===== config.mk =====
export PLATFORM = asap7
export DESIGN_NAME = sl_rx_fifo_ctrl
export DESIGN_NICKNAME = d
export VERILOG_FILES = /design/src/rtl/sl_pkg.sv /design/src/rtl/sl_sync_fifo.sv /design/src/rtl/sl_rx_fifo_ctrl.sv
export SDC_FILE = /design/constraint.sdc
export NUM_CORES = 1
export LEC_CHECK = 0
export BUFFER_PORTS_ARGS = -buffer_cell BUFx2_ASAP7_75t_R
export CORE_MARGIN = 1.2
export CORE_UTILIZATION = 50
export CORNER = WC
export CTS_CLUSTER_DIAMETER = 10
export DETAILED_ROUTE_END_ITERATION = 8
export HOLD_SLACK_MARGIN = 10.0
export PLACE_DENSITY = 0.69
export SYNTH_ARGS = -nofsm -noshare
export SYNTH_HDL_FRONTEND = slang
export SYNTH_SLANG_ARGS = --single-unit

===== constraint.sdc =====
# times in ps, capacitances in fF
create_clock -name clk -period 730 [get_ports clk]
set_input_delay 73 -clock clk [delete_from_list [all_inputs] [get_ports clk]]
set_output_delay 73 -clock clk [all_outputs]
set_load 2 [all_outputs]

===== src/rtl/sl_pkg.sv =====
// Shared constants for the SL receiver: FSM encoding, error-flag bit indices
// and line-symbol decode values.
package sl_pkg;

    // Receiver FSM encoding
    localparam logic [1:0] ST_IDLE     = 2'd0;
    localparam logic [1:0] ST_SAMPLE   = 2'd1;
    localparam logic [1:0] ST_WAIT_END = 2'd2;
    localparam logic [1:0] ST_FINISH   = 2'd3;

    // Bit positions inside rx_err
    localparam int unsigned ERR_LEN = 0;
    localparam int unsigned ERR_PAR = 1;
    localparam int unsigned ERR_LEV = 2;
    localparam int unsigned ERR_W   = 3;

    // Line symbols as {s1, s0}; the active line is pulled low
    localparam logic [1:0] SYM_ONE  = 2'b01;
    localparam logic [1:0] SYM_ZERO = 2'b10;
    localparam logic [1:0] SYM_STOP = 2'b00;
    localparam logic [1:0] SYM_IDLE = 2'b11;

endpackage


===== src/rtl/sl_sync_fifo.sv =====
// Generic single-clock FIFO with occupancy, full and empty. A write while full
// is accepted only when a read happens in the same cycle. Head data reads as
// zero while empty.
module sl_sync_fifo #(
    parameter int unsigned WIDTH = 8,
    parameter int unsigned DEPTH = 4
) (
    input  logic                     clk,
    input  logic                     rst_n,
    input  logic                     wr_en,
    input  logic [WIDTH-1:0]         wr_data,
    input  logic                     rd_en,
    output logic [WIDTH-1:0]         rd_data,
    output logic [$clog2(DEPTH):0]   level,
    output logic                     full,
    output logic                     empty
);

    localparam int unsigned AW = $clog2(DEPTH);

    logic [WIDTH-1:0] mem [DEPTH];
    logic [AW-1:0]    wr_ptr_q, rd_ptr_q;
    logic [AW:0]      cnt_q;
    logic             do_wr, do_rd;

    assign full    = (cnt_q == (AW+1)'(DEPTH));
    assign empty   = (cnt_q == '0);
    assign level   = cnt_q;
    assign do_rd   = rd_en && !empty;
    assign do_wr   = wr_en && (!full || do_rd);
    assign rd_data = empty ? '0 : mem[rd_ptr_q];

    // Pointer and occupancy update; pointers wrap naturally (power-of-two depth)
    always_ff @(posedge clk or negedge rst_n) begin
        if (!rst_n) begin
            wr_ptr_q <= '0;
            rd_ptr_q <= '0;
            cnt_q    <= '0;
        end else begin
            if (do_wr) wr_ptr_q <= wr_ptr_q + 1'b1;
            if (do_rd) rd_ptr_q <= rd_ptr_q + 1'b1;
            if (do_wr && !do_rd)      cnt_q <= cnt_q + 1'b1;
            else if (do_rd && !do_wr) cnt_q <= cnt_q - 1'b1;
        end
    end

    // Storage array, no reset needed since empty gates the head
    always_ff @(posedge clk) begin
        if (do_wr) mem[wr_ptr_q] <= wr_data;
    end

endmodule


===== src/rtl/sl_rx_fifo_ctrl.sv =====
// SL bus receiver: synchronises the two line inputs, decodes bits into words
// of configurable length with optional odd parity, and queues {err, data}
// into a receive FIFO. Optional inter-bit timeout: define SL_RX_TIMEOUT_EN.
module sl_rx_fifo_ctrl
    import sl_pkg::*;
#(
    parameter int unsigned MAX_WORD_LEN   = 32,
    parameter int unsigned STROBE_POS     = 8,
    parameter int unsigned IDLE_MIN       = 4,
    parameter int unsigned BIT_END        = 8,
    parameter int unsigned FIFO_DEPTH     = 4,
    parameter int unsigned TIMEOUT_CYCLES = 256
) (
    input  logic                          clk,
    input  logic                          rst_n,
    input  logic                          sl0_a,
    input  logic                          sl1_a,
    input  logic                          cfg_enable,
    input  logic [5:0]                    cfg_word_len,
    input  logic                          cfg_parity_en,
    output logic [MAX_WORD_LEN-1:0]       rx_data,
    output logic [2:0]                    rx_err,
    output logic                          rx_valid,
    input  logic                          rx_ready,
    output logic [$clog2(FIFO_DEPTH):0]   fifo_level,
    output logic                          busy,
    output logic                          overflow,
    input  logic                          clr_overflow
);

    localparam int unsigned BIT_W = $clog2(MAX_WORD_LEN + 3);
    localparam int unsigned CYC_W = $clog2(STROBE_POS + 1);
    localparam int unsigned IDL_W = $clog2(IDLE_MIN + 1);
    localparam int unsigned END_W = $clog2(BIT_END + 1);
    localparam int unsigned FW    = ERR_W + MAX_WORD_LEN;

    logic s0_m, s0, s1_m, s1, line_idle;
    logic [1:0]              state_q, state_d;
    logic [IDL_W-1:0]        idle_q, idle_d;
    logic [CYC_W-1:0]        cyc_q, cyc_d;
    logic [END_W-1:0]        end_q, end_d;
    logic [BIT_W-1:0]        bit_q, bit_d;
    logic [MAX_WORD_LEN-1:0] data_q, data_d;
    logic                    ones_q, ones_d, lev_q, lev_d, busy_q, busy_d;
    logic [5:0]              wlen_q, wlen_d;
    logic                    pen_q, pen_d;
    logic                    len_err, par_err;
    logic                    push, pop, fifo_full, fifo_empty, ovf_q;
    logic [ERR_W-1:0]        push_err;
    logic [MAX_WORD_LEN-1:0] push_data;
    logic [FW-1:0]           head;
`ifdef SL_RX_TIMEOUT_EN
    localparam int unsigned TO_W = $clog2(TIMEOUT_CYCLES + 1);
    logic [TO_W-1:0] to_q, to_d;
`endif

    // Two-flop synchronisers, idle-high reset value
    always_ff @(posedge clk or negedge rst_n) begin
        if (!rst_n) begin
            s0_m <= 1'b1; s0 <= 1'b1; s1_m <= 1'b1; s1 <= 1'b1;
        end else begin
            s0_m <= sl0_a; s0 <= s0_m; s1_m <= sl1_a; s1 <= s1_m;
        end
    end

    assign line_idle = ({s1, s0} == SYM_IDLE);

    // A level error outranks the length/parity checks of a truncated word
    assign len_err = !lev_q && (32'(bit_q) != 32'(wlen_q) + 32'(pen_q));
    assign par_err = pen_q && !lev_q && !len_err && !ones_q;

    // Next-state logic for the bit decoder FSM
    always_comb begin
        state_d = state_q; idle_d = idle_q; cyc_d = cyc_q; end_d = end_q;
        bit_d = bit_q; data_d = data_q; ones_d = ones_q; lev_d = lev_q;
        busy_d = busy_q; wlen_d = wlen_q; pen_d = pen_q;
        push = 1'b0; push_err = '0; push_data = '0;
`ifdef SL_RX_TIMEOUT_EN
        to_d = to_q;
`endif
        if (!cfg_enable) begin
            // Silent abort: nothing is pushed
            state_d = ST_IDLE; idle_d = '0; cyc_d = '0; end_d = '0;
            bit_d = '0; data_d = '0; ones_d = 1'b0; lev_d = 1'b0; busy_d = 1'b0;
        end else begin
            unique case (state_q)
                ST_IDLE: begin
                    if (line_idle) begin
                        if (idle_q != IDL_W'(IDLE_MIN)) idle_d = idle_q + 1'b1;
                    end else if (idle_q == IDL_W'(IDLE_MIN)) begin
                        state_d = ST_SAMPLE;
                        cyc_d   = CYC_W'(1);
                        idle_d  = '0;
                        if (!busy_q) begin
                            busy_d = 1'b1; wlen_d = cfg_word_len; pen_d = cfg_parity_en;
                            bit_d = '0; data_d = '0; ones_d = 1'b0; lev_d = 1'b0;
                        end
                    end else begin
                        idle_d = '0;
                    end
                end
                ST_SAMPLE: begin
                    if (cyc_q == CYC_W'(STROBE_POS)) begin
                        cyc_d   = '0;
                        end_d   = '0;
                        state_d = ST_WAIT_END;
                        case ({s1, s0})
                            SYM_ONE, SYM_ZERO: begin
                                // Only data bits are stored; the parity bit just feeds ones
                                if (s0 && (32'(bit_q) < 32'(wlen_q)))
                                    data_d = data_q | (MAX_WORD_LEN'(1) << bit_q);
                                if (s0) ones_d = !ones_q;
                                if (bit_q != BIT_W'(MAX_WORD_LEN + 2)) bit_d = bit_q + 1'b1;
                            end
                            SYM_STOP: state_d = ST_FINISH;
                            default:  lev_d = 1'b1;
                        endcase
                    end else begin
                        cyc_d = cyc_q + 1'b1;
                    end
                end
                ST_WAIT_END: begin
                    if (!line_idle) begin
                        end_d = '0;
                    end else if (end_q == END_W'(BIT_END - 1)) begin
                        end_d   = '0;
                        idle_d  = '0;
                        state_d = lev_q ? ST_FINISH : ST_IDLE;
                    end else begin
                        end_d = end_q + 1'b1;
                    end
                end
                ST_FINISH: begin
                    push = 1'b1;
                    push_err[ERR_LEN] = len_err;
                    push_err[ERR_PAR] = par_err;
                    push_err[ERR_LEV] = lev_q;
                    push_data = (len_err || par_err || lev_q) ? '0 : data_q;
                    bit_d = '0; data_d = '0; ones_d = 1'b0; lev_d = 1'b0;
                    busy_d = 1'b0; end_d = '0;
                    state_d = ST_WAIT_END;
                end
                default: state_d = ST_IDLE;
            endcase
`ifdef SL_RX_TIMEOUT_EN
            if (busy_q && (state_q == ST_IDLE || state_q == ST_WAIT_END)) begin
                if (to_q == TO_W'(TIMEOUT_CYCLES - 1)) begin
                    push = 1'b1; push_err = '0; push_err[ERR_LEN] = 1'b1; push_data = '0;
                    state_d = ST_IDLE; busy_d = 1'b0; idle_d = '0; end_d = '0;
                    bit_d = '0; data_d = '0; ones_d = 1'b0; lev_d = 1'b0; to_d = '0;
                end else begin
                    to_d = to_q + 1'b1;
                end
            end else begin
                to_d = '0;
            end
`endif
        end
    end

    // FSM and word-assembly state
    always_ff @(posedge clk or negedge rst_n) begin
        if (!rst_n) begin
            state_q <= ST_IDLE; idle_q <= '0; cyc_q <= '0; end_q <= '0;
            bit_q <= '0; data_q <= '0; ones_q <= 1'b0; lev_q <= 1'b0;
            busy_q <= 1'b0; wlen_q <= '0; pen_q <= 1'b0;
        end else begin
            state_q <= state_d; idle_q <= idle_d; cyc_q <= cyc_d; end_q <= end_d;
            bit_q <= bit_d; data_q <= data_d; ones_q <= ones_d; lev_q <= lev_d;
            busy_q <= busy_d; wlen_q <= wlen_d; pen_q <= pen_d;
        end
    end

`ifdef SL_RX_TIMEOUT_EN
    // Inter-bit timeout counter
    always_ff @(posedge clk or negedge rst_n) begin
        if (!rst_n) to_q <= '0;
        else        to_q <= to_d;
    end
`endif

    assign pop = rx_valid && rx_ready;

    // Sticky overflow; a new drop beats a simultaneous clear
    always_ff @(posedge clk or negedge rst_n) begin
        if (!rst_n) ovf_q <= 1'b0;
        else        ovf_q <= (ovf_q && !clr_overflow) || (push && fifo_full && !pop);
    end

    sl_sync_fifo #(
        .WIDTH (FW),
        .DEPTH (FIFO_DEPTH)
    ) u_fifo (
        .clk     (clk),
        .rst_n   (rst_n),
        .wr_en   (push),
        .wr_data ({push_err, push_data}),
        .rd_en   (pop),
        .rd_data (head),
        .level   (fifo_level),
        .full    (fifo_full),
        .empty   (fifo_empty)
    );

    assign rx_data  = head[MAX_WORD_LEN-1:0];
    assign rx_err   = head[FW-1:MAX_WORD_LEN];
    assign rx_valid = !fifo_empty;
    assign busy     = busy_q;
    assign overflow = ovf_q;

endmodule


==> flow_summary.json, run 1 <==
{
  "core_um2": 300.5,
  "initial_core_util_pct": 50.79,
  "netlist_area_um2": 152.6,
  "crit_fanout": 36,
  "fin_skew_ps": 13.84,
  "clock_latency_ps": 145,
  "postCtsSetupBuffers": 0,
  "htreeDepth": 1,
  "synthArstFlopShare_pct": 34.27,
  "grt_overflow_total": 0,
  "slew_violations": 0,
  "place.gp.congestion": 0.5390,
  "fill_cells": 1608,
  "cp-start-kind": "flop",
  "max_freq_ghz": 1.489,
  "required_ps": 657,
  "dp.cells": 1211,
  "avgSynthCellArea_um2": 0.1429,
  "grt_pass1_vias": 8758,
  "antenna_cells": 0,
  "place_hpwl_mm": 1.851,
  "wl_mm": 2.876,
  "m4_length_um": 263,
  "final_util_pct": 54.26,
  "grt_use_total_pct": 8.781,
  "final_cell_count_no_fill": 1301,
  "cts_tree": "built",
  "clockRootBuffer": "BUFx4",
  "io_pins": 55,
  "ant_nets": 0,
  "numCtsBuffers": 26,
  "drt_iter0_drc": 270,
  "fp.dieH_um": 19.87,
  "cts.path.max_buffers": 3,
  "outcome": "finished, final reports clean",
  "num_rows": 64,
  "ys_seq_area_share_pct": 44.88,
  "via_per_inst": 7.541,
  "rsz0062_at_grt": "no",
  "internal-power_w": 0.0007136,
  "ys_types": 36,
  "arrival_ps": 598,
  "peakVddDrop_mv": 1.935,
  "leakage_nw": 1776,
  "cpPeakStageDelay_ps": 195,
  "grt_pass1_wl_mm": 4.533,
  "chipWidth_um": 19.87,
  "drive_above_1_share_pct": 28.39,
  "synth_warnings": 1,
  "drc": 0,
  "synth_ff_type": "DFFHQNx1",
  "finalHoldViolCount": 0,
  "regArea_um2": 68.50,
  "synth_area_leaders": "DFFHQNx1 (27%), DFFASRHQNx1 (18%), OAI22x1 (12%)",
  "p_sw_w": 0.0003350,
  "multi_input_area_um2": 65.62,
  "crit_chain": "BUFx6f -> NAND2x1 -> OA211x2 -> OA21x2 -> BUFx2",
  "min_period_ps": 671.5,
  "period_share_pct": 91.98,
  "synth-seq-cells": 213,
  "pwr-share-comb_pct": 32.3,
  "slew-limit-headroom_pct": 15.03,
  "syn_inst": 1068,
  "vias": 9811,
  "p_clk_share_pct": 21.7,
  "switching_share_pct": 31.90,
  "path_clk_slew_ps": 24,
  "setup_violations": 0,
  "dieArea_um2": 394.8,
  "nNetsFinal": 1167,
  "wl_per_cell_um": 2.211,
  "cap_viol_max_count": 0,
  "synthToLayoutAreaGrowth_pct": 6.831,
  "tightest_slew_ps": 271.9,
  "critPathKind": "reg2out",
  "dr_wl_m3_mm": 1.408,
  "first_pass_iters": 4,
  "wl_m2_mm": 1.142,
  "cp-end-kind": "output pin",
  "pwr_density_cell_nw_per_um2": 6442,
  "fin_setup_tns_ps": 0,
  "min_path_type": "in2async",
  "yosysTopAreaCellShare_pct": 26.75,
  "portBuffers": 54,
  "critical-path-slowest-cell": "DFFASRHQNx1",
  "power.share.sequential_pct": 46.0,
  "grt_max_degree": 39,
  "cts.sinks": 213,
  "yosys.area.top_type": "DFFHQNx1"
}
==> sequential cells by signal, summed over array words and instances, names as in the netlist, 3 cells and up <==
register      flops
u_fifo.mem      140
data_q           32
bit_q             6
wlen_q            6
cyc_q             4
end_q             4
idle_q            3
u_fifo.level      3
==> cell usage in the layout (no fill, tap or decap), types with 25 or more instances in the layout <==
cell,instances
DFFHQNx1,140
INVx1,132
OAI22x1,130
BUFx2,117
NAND2x1,86
OA211x2,75
DFFASRHQNx1,73
TIEHIx1,73
OA21x2,53
AO21x1,45
NOR2x1,36
BUFx8,25
==> power by group through the flow <==
| stage | logic [W] | registers [W] | clock network (W) |
|---|---|---|---|
| final | 0.000340 | 0.000483 | 0.000228 |
| after global routing | 0.000360 | 0.000489 | 0.000239 |
| after CTS | 0.000341 | 0.000483 | 0.000230 |
| after detailed placement | 0.000337 | 0.000492 | 0 |
| after global placement | 0.000333 | 0.000491 | 0 |
| after floorplan | 0.000310 | 0.000477 | 0 |
==> synth_stat cells, types with 13 or more instances <==
cell,number
OA21x2,53
INVx1,132
OR4x1,16
OA211x2,75
NOR2x1,36
AOI21x1,13
BUFx2,119
AND2x2,13
AND3x1,18
AO32x1,23
DFFASRHQNx1,73
OR3x1,19
DFFHQNx1,140
NAND2x1,86
OAI22x1,130
AO21x1,45
==> logic make-up (layout without fill, tap and decap cells) <==
family,Yosys count,in the layout,share of synthesized area [%]
AOI/OAI and AO/OA,361,361,29.17
xor gates and xnor gates,9,9,0.9458
buffers and inverters,270,303,12.09
DFF,213,213,44.88
other,1,73,0.02866
and+or+nand+nor,214,214,12.89
==> critical path, delay by kind of cell, from the launching register on <==
family	cells	cell delay, ps
DFF	1	195
buffers and inverters	2	126
AOI/OAI and AO/OA	2	95
and+or+nand+nor	1	21
==> worst paths after layout <==
path                       slack, ps          startpoint  cells past startpoint                 to
max reg2reg                      105           wlen_q[2]                      7  u_fifo.mem[2][13]
min reg2reg                       69                s1_m                      1                 s1
max in group asynchronous        590               rst_n                      5         data_q[15]
min in group clk                  28          cfg_enable                      4         state_q[0]
max                               59  u_fifo.rd_ptr_q[1]                      5        rx_data[21]
min                               23               rst_n                      5               s1_m
==> stage by stage <==
| stage | power (W) | setup WS [ps] | hold WS (ps) | cell area, um2 |
|---|---|---|---|---|
| 2_1_floorplan | 0.0007866 | 195.0 | 30.16 | 155.8 |
| 3_3_place_gp | 0.0008243 | 130.7 | 68.93 | 153.1 |
| 3_5_place_dp | 0.0008293 | 127.7 | 69.98 | 153.1 |
| 4_1_cts | 0.001053 | 60.50 | 21.23 | 163.0 |
| 5_1_grt | 0.001088 | 37.84 | 16.88 | 163.0 |
| 6_report | 0.001050 | 58.53 | 22.96 | 163.0 |
==> timing repair <==
action,4_1_cts,5_1_grt
resized for setup,0,0
hold buffers,42,0
endpoints found under the hold margin,55,0
==> area by class of cell <==
type,instances,area share [%]
Tie cell,73,1.958
Sequential cell,213,42.01
Timing Repair Buffer,121,5.670
Clock buffer,44,4.024
Clock inverter,4,0.1789
Multi-Input combinational cell,584,40.25
Tap cell,128,2.289
Inverter,134,3.613
==> per-layer routing <==
layer	part of all wire [%]	up-vias	track usage (%)
M3	49	490	18.19
M7	0	-	0
M1	-	3792	-
M2	40	5459	21.17
M5	2.2	0	1.484
M6	0	0	0
M4	9.1	70	1.722
(Power assumes the default switching activity.)
==> inputs of run 2 (changes only) <==
PLACE_DENSITY = 0.72   (was 0.69)
clock period = 540 ps   (was 730 ps; I/O delays follow)
==> run 2 against run 1 <==
  * The flow now finishes with violations (negative setup slack)
  * Total power is 38% higher
  * Flip-flop and latch count is the same
  * Clock skew shrank 2.4 ps
  * Global-route usage up 0.14 points
  * Combinational power increased by 45%
  * Hold slack worse by 9.2 ps
  * Clock-buffer cell count grew 1
  * Critical endpoint is now u_fifo.mem[1][0]
  * Largest power group unchanged
  * Highest routed layer unchanged
==> flow_summary.json, run 2 (same netlist as run 1, synthesis figures left out) <==
{
  "vias": 10066,
  "drive_above_1_share_pct": 31.34,
  "chipWidth_um": 19.87,
  "dp.cells": 1244,
  "min_path_type": "in2async",
  "drt_iter0_drc": 250,
  "top_regs": "u_fifo.mem: 140 flops, data_q: 32 flops",
  "period_share_pct": 100.1,
  "cts.sinks": 213,
  "required_ps": 648,
  "placed_cell_area_um2": 156.1,
  "wl_m2_mm": 1.110,
  "drc": 0,
  "peakVddDrop_mv": 3.035,
  "wl_per_cell_um": 2.181,
  "rsz0062_at_grt": "yes",
  "leakage_nw": 1918,
  "htreeDepth": 1,
  "hold_slack_ps": 13.76,
  "dieArea_um2": 394.8,
  "arrival_ps": 649,
  "setup_violations": 2,
  "largest_reg_flops": 140,
  "grt_use_total_pct": 8.926,
  "worst_slack_ps": -0.4682,
  "dr_wl_m3_mm": 1.495,
  "tightest_slew_ps": 238.8,
  "slew-limit-headroom_pct": 25.38,
  "num_rows": 64,
  "nNetsFinal": 1213,
  "cp-start-kind": "flop",
  "r2r_start": "pen_q",
  "synthToLayoutAreaGrowth_pct": 10.21,
  "min_period_ps": 540.5,
  "final_cell_mix": "BUFx2 (142), DFFHQNx1 (140), INVx1 (132)",
  "initial_core_util_pct": 50.79,
  "io_pins": 55,
  "m4_length_um": 254,
  "slew_violations": 0,
  "clockRootBuffer": "BUFx4",
  "violations": "negative setup slack",
  "critPathKind": "reg2reg",
  "regMostFlops": "u_fifo.mem",
  "grt_max_degree": 40,
  "outcome": "finished, violations left",
  "cp-end-kind": "flop",
  "antenna_cells": 0,
  "cts.path.max_buffers": 3,
  "fin_skew_ps": 11.40,
  "final_common_cell": "BUFx2",
  "regArea_um2": 68.50,
  "fp.dieH_um": 19.87,
  "finalHoldViolCount": 0,
  "pwr_density_cell_nw_per_um2": 8602,
  "multi_input_area_um2": 65.79,
  "startpoint": "pen_q",
  "core_um2": 300.5,
  "wl_mm": 2.938,
  "final_cell_count_no_fill": 1347,
  "place_hpwl_mm": 1.923,
  "portBuffers": 54,
  "place.gp.congestion": 0.5562,
  "max_freq_ghz": 1.850,
  "ant_nets": 0,
  "grt_overflow_total": 0,
  "via_per_inst": 7.473,
  "place_ws_ps": 15.62,
  "grt_pass1_wl_mm": 4.620,
  "path_clk_slew_ps": 24,
  "clock_latency_ps": 145,
  "fill_cells": 1526,
  "postLayoutCellArea_um2": 168.2,
  "first_pass_iters": 4,
  "numCtsBuffers": 26,
  "grt_pass1_vias": 9167,
  "crit_fanout": 7,
  "cts_tree": "built",
  "cap_viol_max_count": 0
}
[run 2: cell types whose count changed in the layout (fill, tap and decap cells not counted), sizes merged]
cell  previous run  this run
INV            138       137
BUF            165       212
[run 2: path summary, 6_finish.rpt]
| path | endpoint | slack, ps | depth (start not counted) |
|---|---|---|---|
| max in group asynchronous | s1 | 375 | 5 |
| worst max register to register | u_fifo.mem[1][0] | -0.5 | 7 |
| worst min register to register | s1 | 68 | 1 |
| worst min-delay path | state_q[1] | 14 | 5 |
| min in group clk | wlen_q[4] | 17 | 5 |
| worst max-delay path | u_fifo.mem[1][0] | -0.5 | 7 |
[run 2: cell type report]
type                            count  share of cell area [%]
Clock buffer                       45                   3.892
Sequential cell                   213                   40.72
Tap cell                          128                   2.219
Multi-Input combinational cell    584                   39.11
Inverter                          134                   3.502
Timing Repair Buffer              167                   8.504
Tie cell                           73                   1.898
Clock inverter                      3                  0.1474
[run 2: routing by layer]
metal	track usage [%]	part of all wire (%)
M7	0	0
M6	0	0
M5	1.660	2.6
M4	1.592	8.6
M3	19.40	51
M2	20.45	38
[run 2: timing repair]
item | CTS | global route
hold buffers | 45 | 4
gates resized for setup | 15 | 26
setup buffers | 3 | 0
endpoints found under the setup margin | 36 | 83
hold endpoints to repair | 53 | 4
pin swaps | 1 | 1
gates cloned | 2 | 2
[run 2: worst max-delay path, stage by stage (launching register included)]
cell         delay (ps)
DFFASRHQNx1          93
OR5x1                90
OR4x1                62
OA21x2               31
AO221x2              61
OR4x2                91
BUFx6f               46
OAI22x1              25
[run 2: power by group]
| part | internal, W | total [W] | switching [W] |
|---|---|---|---|
| clock | 0.000178 | 0.000309 | 0.000130 |
| combinational | 0.000257 | 0.000494 | 0.000235 |
| sequential | 0.000548 | 0.000645 | 0.0000956 |
[run 2: through the flow]
stage                     TNS, ps  utilization, %  total power, W
after global routing       -364.9           55.98        0.001498
after floorplan                 0               -        0.001063
final                     -0.8698           55.98        0.001447
after CTS                       0           55.54        0.001438
after global placement          0           51.95        0.001119
after detailed placement        0           51.95        0.001125
==> inputs of run 3 (changes only) <==
CORE_UTILIZATION = 45   (was 50)
PLACE_DENSITY = 0.75   (was 0.72)
==> run 3 against run 2 <==
  * The run still ends with negative setup slack unresolved
  * Routed wire length is 3.3% lower
  * Final area is 1.0% lower
  * Clock power is 6% lower
  * Final cell count is 0.45% lower
  * Global-route usage is 1.1 points lower
  * Maximum frequency is 0.86% lower
  * Largest cell class unchanged
  * Via count is 1.0% lower
  * Combinational power is 3% lower
  * Sequential power hardly changed
==> flow_summary.json, run 3 (same netlist as run 1, synthesis figures left out) <==
{
  "outcome": "finished, violations left",
  "violations": "negative setup slack",
  "vias": 9962,
  "fill_cells": 1626,
  "grt_pass1_vias": 8931,
  "crit_fanout": 23,
  "arrival_ps": 653,
  "critPathKind": "reg2reg",
  "dieArea_um2": 433.3,
  "largest_reg_flops": 140,
  "cpPeakStageDelay_ps": 97,
  "peakVddDrop_mv": 2.875,
  "fin_skew_ps": 11.34,
  "startpoint": "wlen_q[3]",
  "cts_tree": "built",
  "drt_iter0_drc": 230,
  "worst_slack_ps": -5.182,
  "power.share.sequential_pct": 45.6,
  "nNetsFinal": 1201,
  "final_cell_mix": "DFFHQNx1 (140), BUFx2 (136), INVx1 (133)",
  "tightest_slew_ps": 187.0,
  "pwr-share-comb_pct": 33.9,
  "placed_cell_area_um2": 155.6,
  "fp.dieH_um": 20.82,
  "p_clk_share_pct": 20.5,
  "cp-end-kind": "flop",
  "setup_violations": 15,
  "leakage_nw": 1863,
  "antenna_cells": 0,
  "clockRootBuffer": "BUFx4",
  "path_depth": 7,
  "switching_share_pct": 32.21,
  "wl_mm": 2.840,
  "cp_top_family": "simple AND/OR/NAND/NOR gates",
  "synthToLayoutAreaGrowth_pct": 9.085,
  "grt_pass1_wl_mm": 4.516,
  "place_hpwl_mm": 1.877,
  "wl_per_cell_um": 2.118,
  "htreeDepth": 1,
  "fin_setup_tns_ps": -31.58,
  "crit_chain": "OR5x1 -> OR4x1 -> OA21x2 -> AO221x2 -> OR4x1 -> BUFx10 -> OAI22x1",
  "core_um2": 332.1,
  "portBuffers": 54,
  "r2r_end": "u_fifo.mem[2][30]",
  "reg2reg_depth": 7,
  "r2r_setup_slack_ps": -5,
  "p_sw_w": 0.0004553,
  "clock_latency_ps": 142,
  "postLayoutCellArea_um2": 166.5,
  "slew_violations": 0,
  "regMostFlops": "u_fifo.mem",
  "drc": 0,
  "endpoint": "u_fifo.mem[2][30]",
  "initial_core_util_pct": 45.95,
  "path_buf_inv": 1,
  "first_pass_iters": 4,
  "grt_use_total_pct": 7.837,
  "cts.path.max_buffers": 3,
  "num_rows": 67,
  "via_per_inst": 7.429,
  "rsz0062_at_grt": "yes",
  "final_common_cell": "DFFHQNx1",
  "r2r_start": "wlen_q[3]",
  "internal-power_w": 0.0009562,
  "chipWidth_um": 20.82,
  "min_path_type": "in2reg",
  "cts.sinks": 213,
  "place.gp.congestion": 0.5542,
  "cp-start-kind": "flop",
  "ant_nets": 0,
  "grt_max_degree": 39,
  "pwr_density_cell_nw_per_um2": 8490,
  "critical-path-slowest-cell": "OR5x1",
  "io_pins": 55,
  "path_common_cell": "OR4x1",
  "top_regs": "u_fifo.mem: 140 flops, data_q: 32 flops",
  "grt_overflow_total": 0,
  "numCtsBuffers": 26,
  "finalHoldViolCount": 0,
  "slew-limit-headroom_pct": 41.55,
  "max_freq_ghz": 1.834,
  "cap_viol_max_count": 0,
  "path_clk_slew_ps": 24,
  "min_period_ps": 545.2,
  "required_ps": 648,
  "period_share_pct": 101.0,
  "drive_above_1_share_pct": 30.41
}
==> run 3: stage by stage <==
stage / instances / util (%) / worst slack, ps / hold WS (ps) / total power (W)
3_5_place_dp: 1243 / 46.86 / 10.27 / 61.17 / 0.001122
2_1_floorplan: 1140 / - / 5.041 / 11.16 / 0.001063
3_3_place_gp: 1243 / 46.86 / 15.64 / 60.98 / 0.001114
4_1_cts: 1337 / 49.85 / -0.7490 / 10.48 / 0.001410
6_report: 1341 / 50.12 / -5.182 / 19.91 / 0.001413
5_1_grt: 1341 / 50.12 / -13.99 / 10.79 / 0.001463
==> run 3: how the worst min path moves through the flow <==
stage	from	to	slack, ps	cells past startpoint
2_1_floorplan	rst_n	s0	11	0
3_3_place_gp	sl0_a	s0_m	61	1
5_1_grt	sl1_a	s1_m	11	5
4_1_cts	cfg_enable	state_q[1]	10	5
3_5_place_dp	sl1_a	s1_m	61	1
6_report	cfg_word_len[3]	wlen_q[3]	20	5
==> run 3: tightest hold or removal path, stage by stage <==
cell    delay, ps
BUFx2          23
BUFx2          26
BUFx2          26
AO21x1         29
BUFx2          27
==> run 3: per-layer routing <==
metal	up-vias	wire, um	track usage [%]
M4	53	249	1.466
M7	-	0	0
M1	3860	-	-
M5	0	46	1.135
M2	5536	1074	18.29
M6	0	0	0
M3	513	1469	16.91
==> run 3: power groups by stage <==
| stage | logic (W) | clock network, W | registers, W |
|---|---|---|---|
| floorplan | 0.000418 | 0 | 0.000645 |
| global placement | 0.000457 | 0 | 0.000657 |
| detailed placement | 0.000462 | 0 | 0.000660 |
| CTS | 0.000475 | 0.000291 | 0.000644 |
| global route | 0.000506 | 0.000305 | 0.000652 |
| finish | 0.000479 | 0.000290 | 0.000644 |
==> run 3: what timing repair did <==
action | in CTS | in global routing
hold buffers | 43 | 4
pin swaps | 0 | 2
setup buffers | 3 | 0
endpoints found under the setup margin | 36 | 185
endpoints found under the hold margin | 55 | 19
==> run 3: cell type report <==
type,instances,area (um2),area share [%]
Clock inverter,5,0.3791,0.2277
Sequential cell,213,68.50,41.15
Tie cell,73,3.193,1.918
Clock buffer,43,5.992,3.600
Timing Repair Buffer,155,12.98,7.795
Inverter,134,5.890,3.538
Multi-Input combinational cell,584,65.64,39.43
Tap cell,134,3.907,2.347
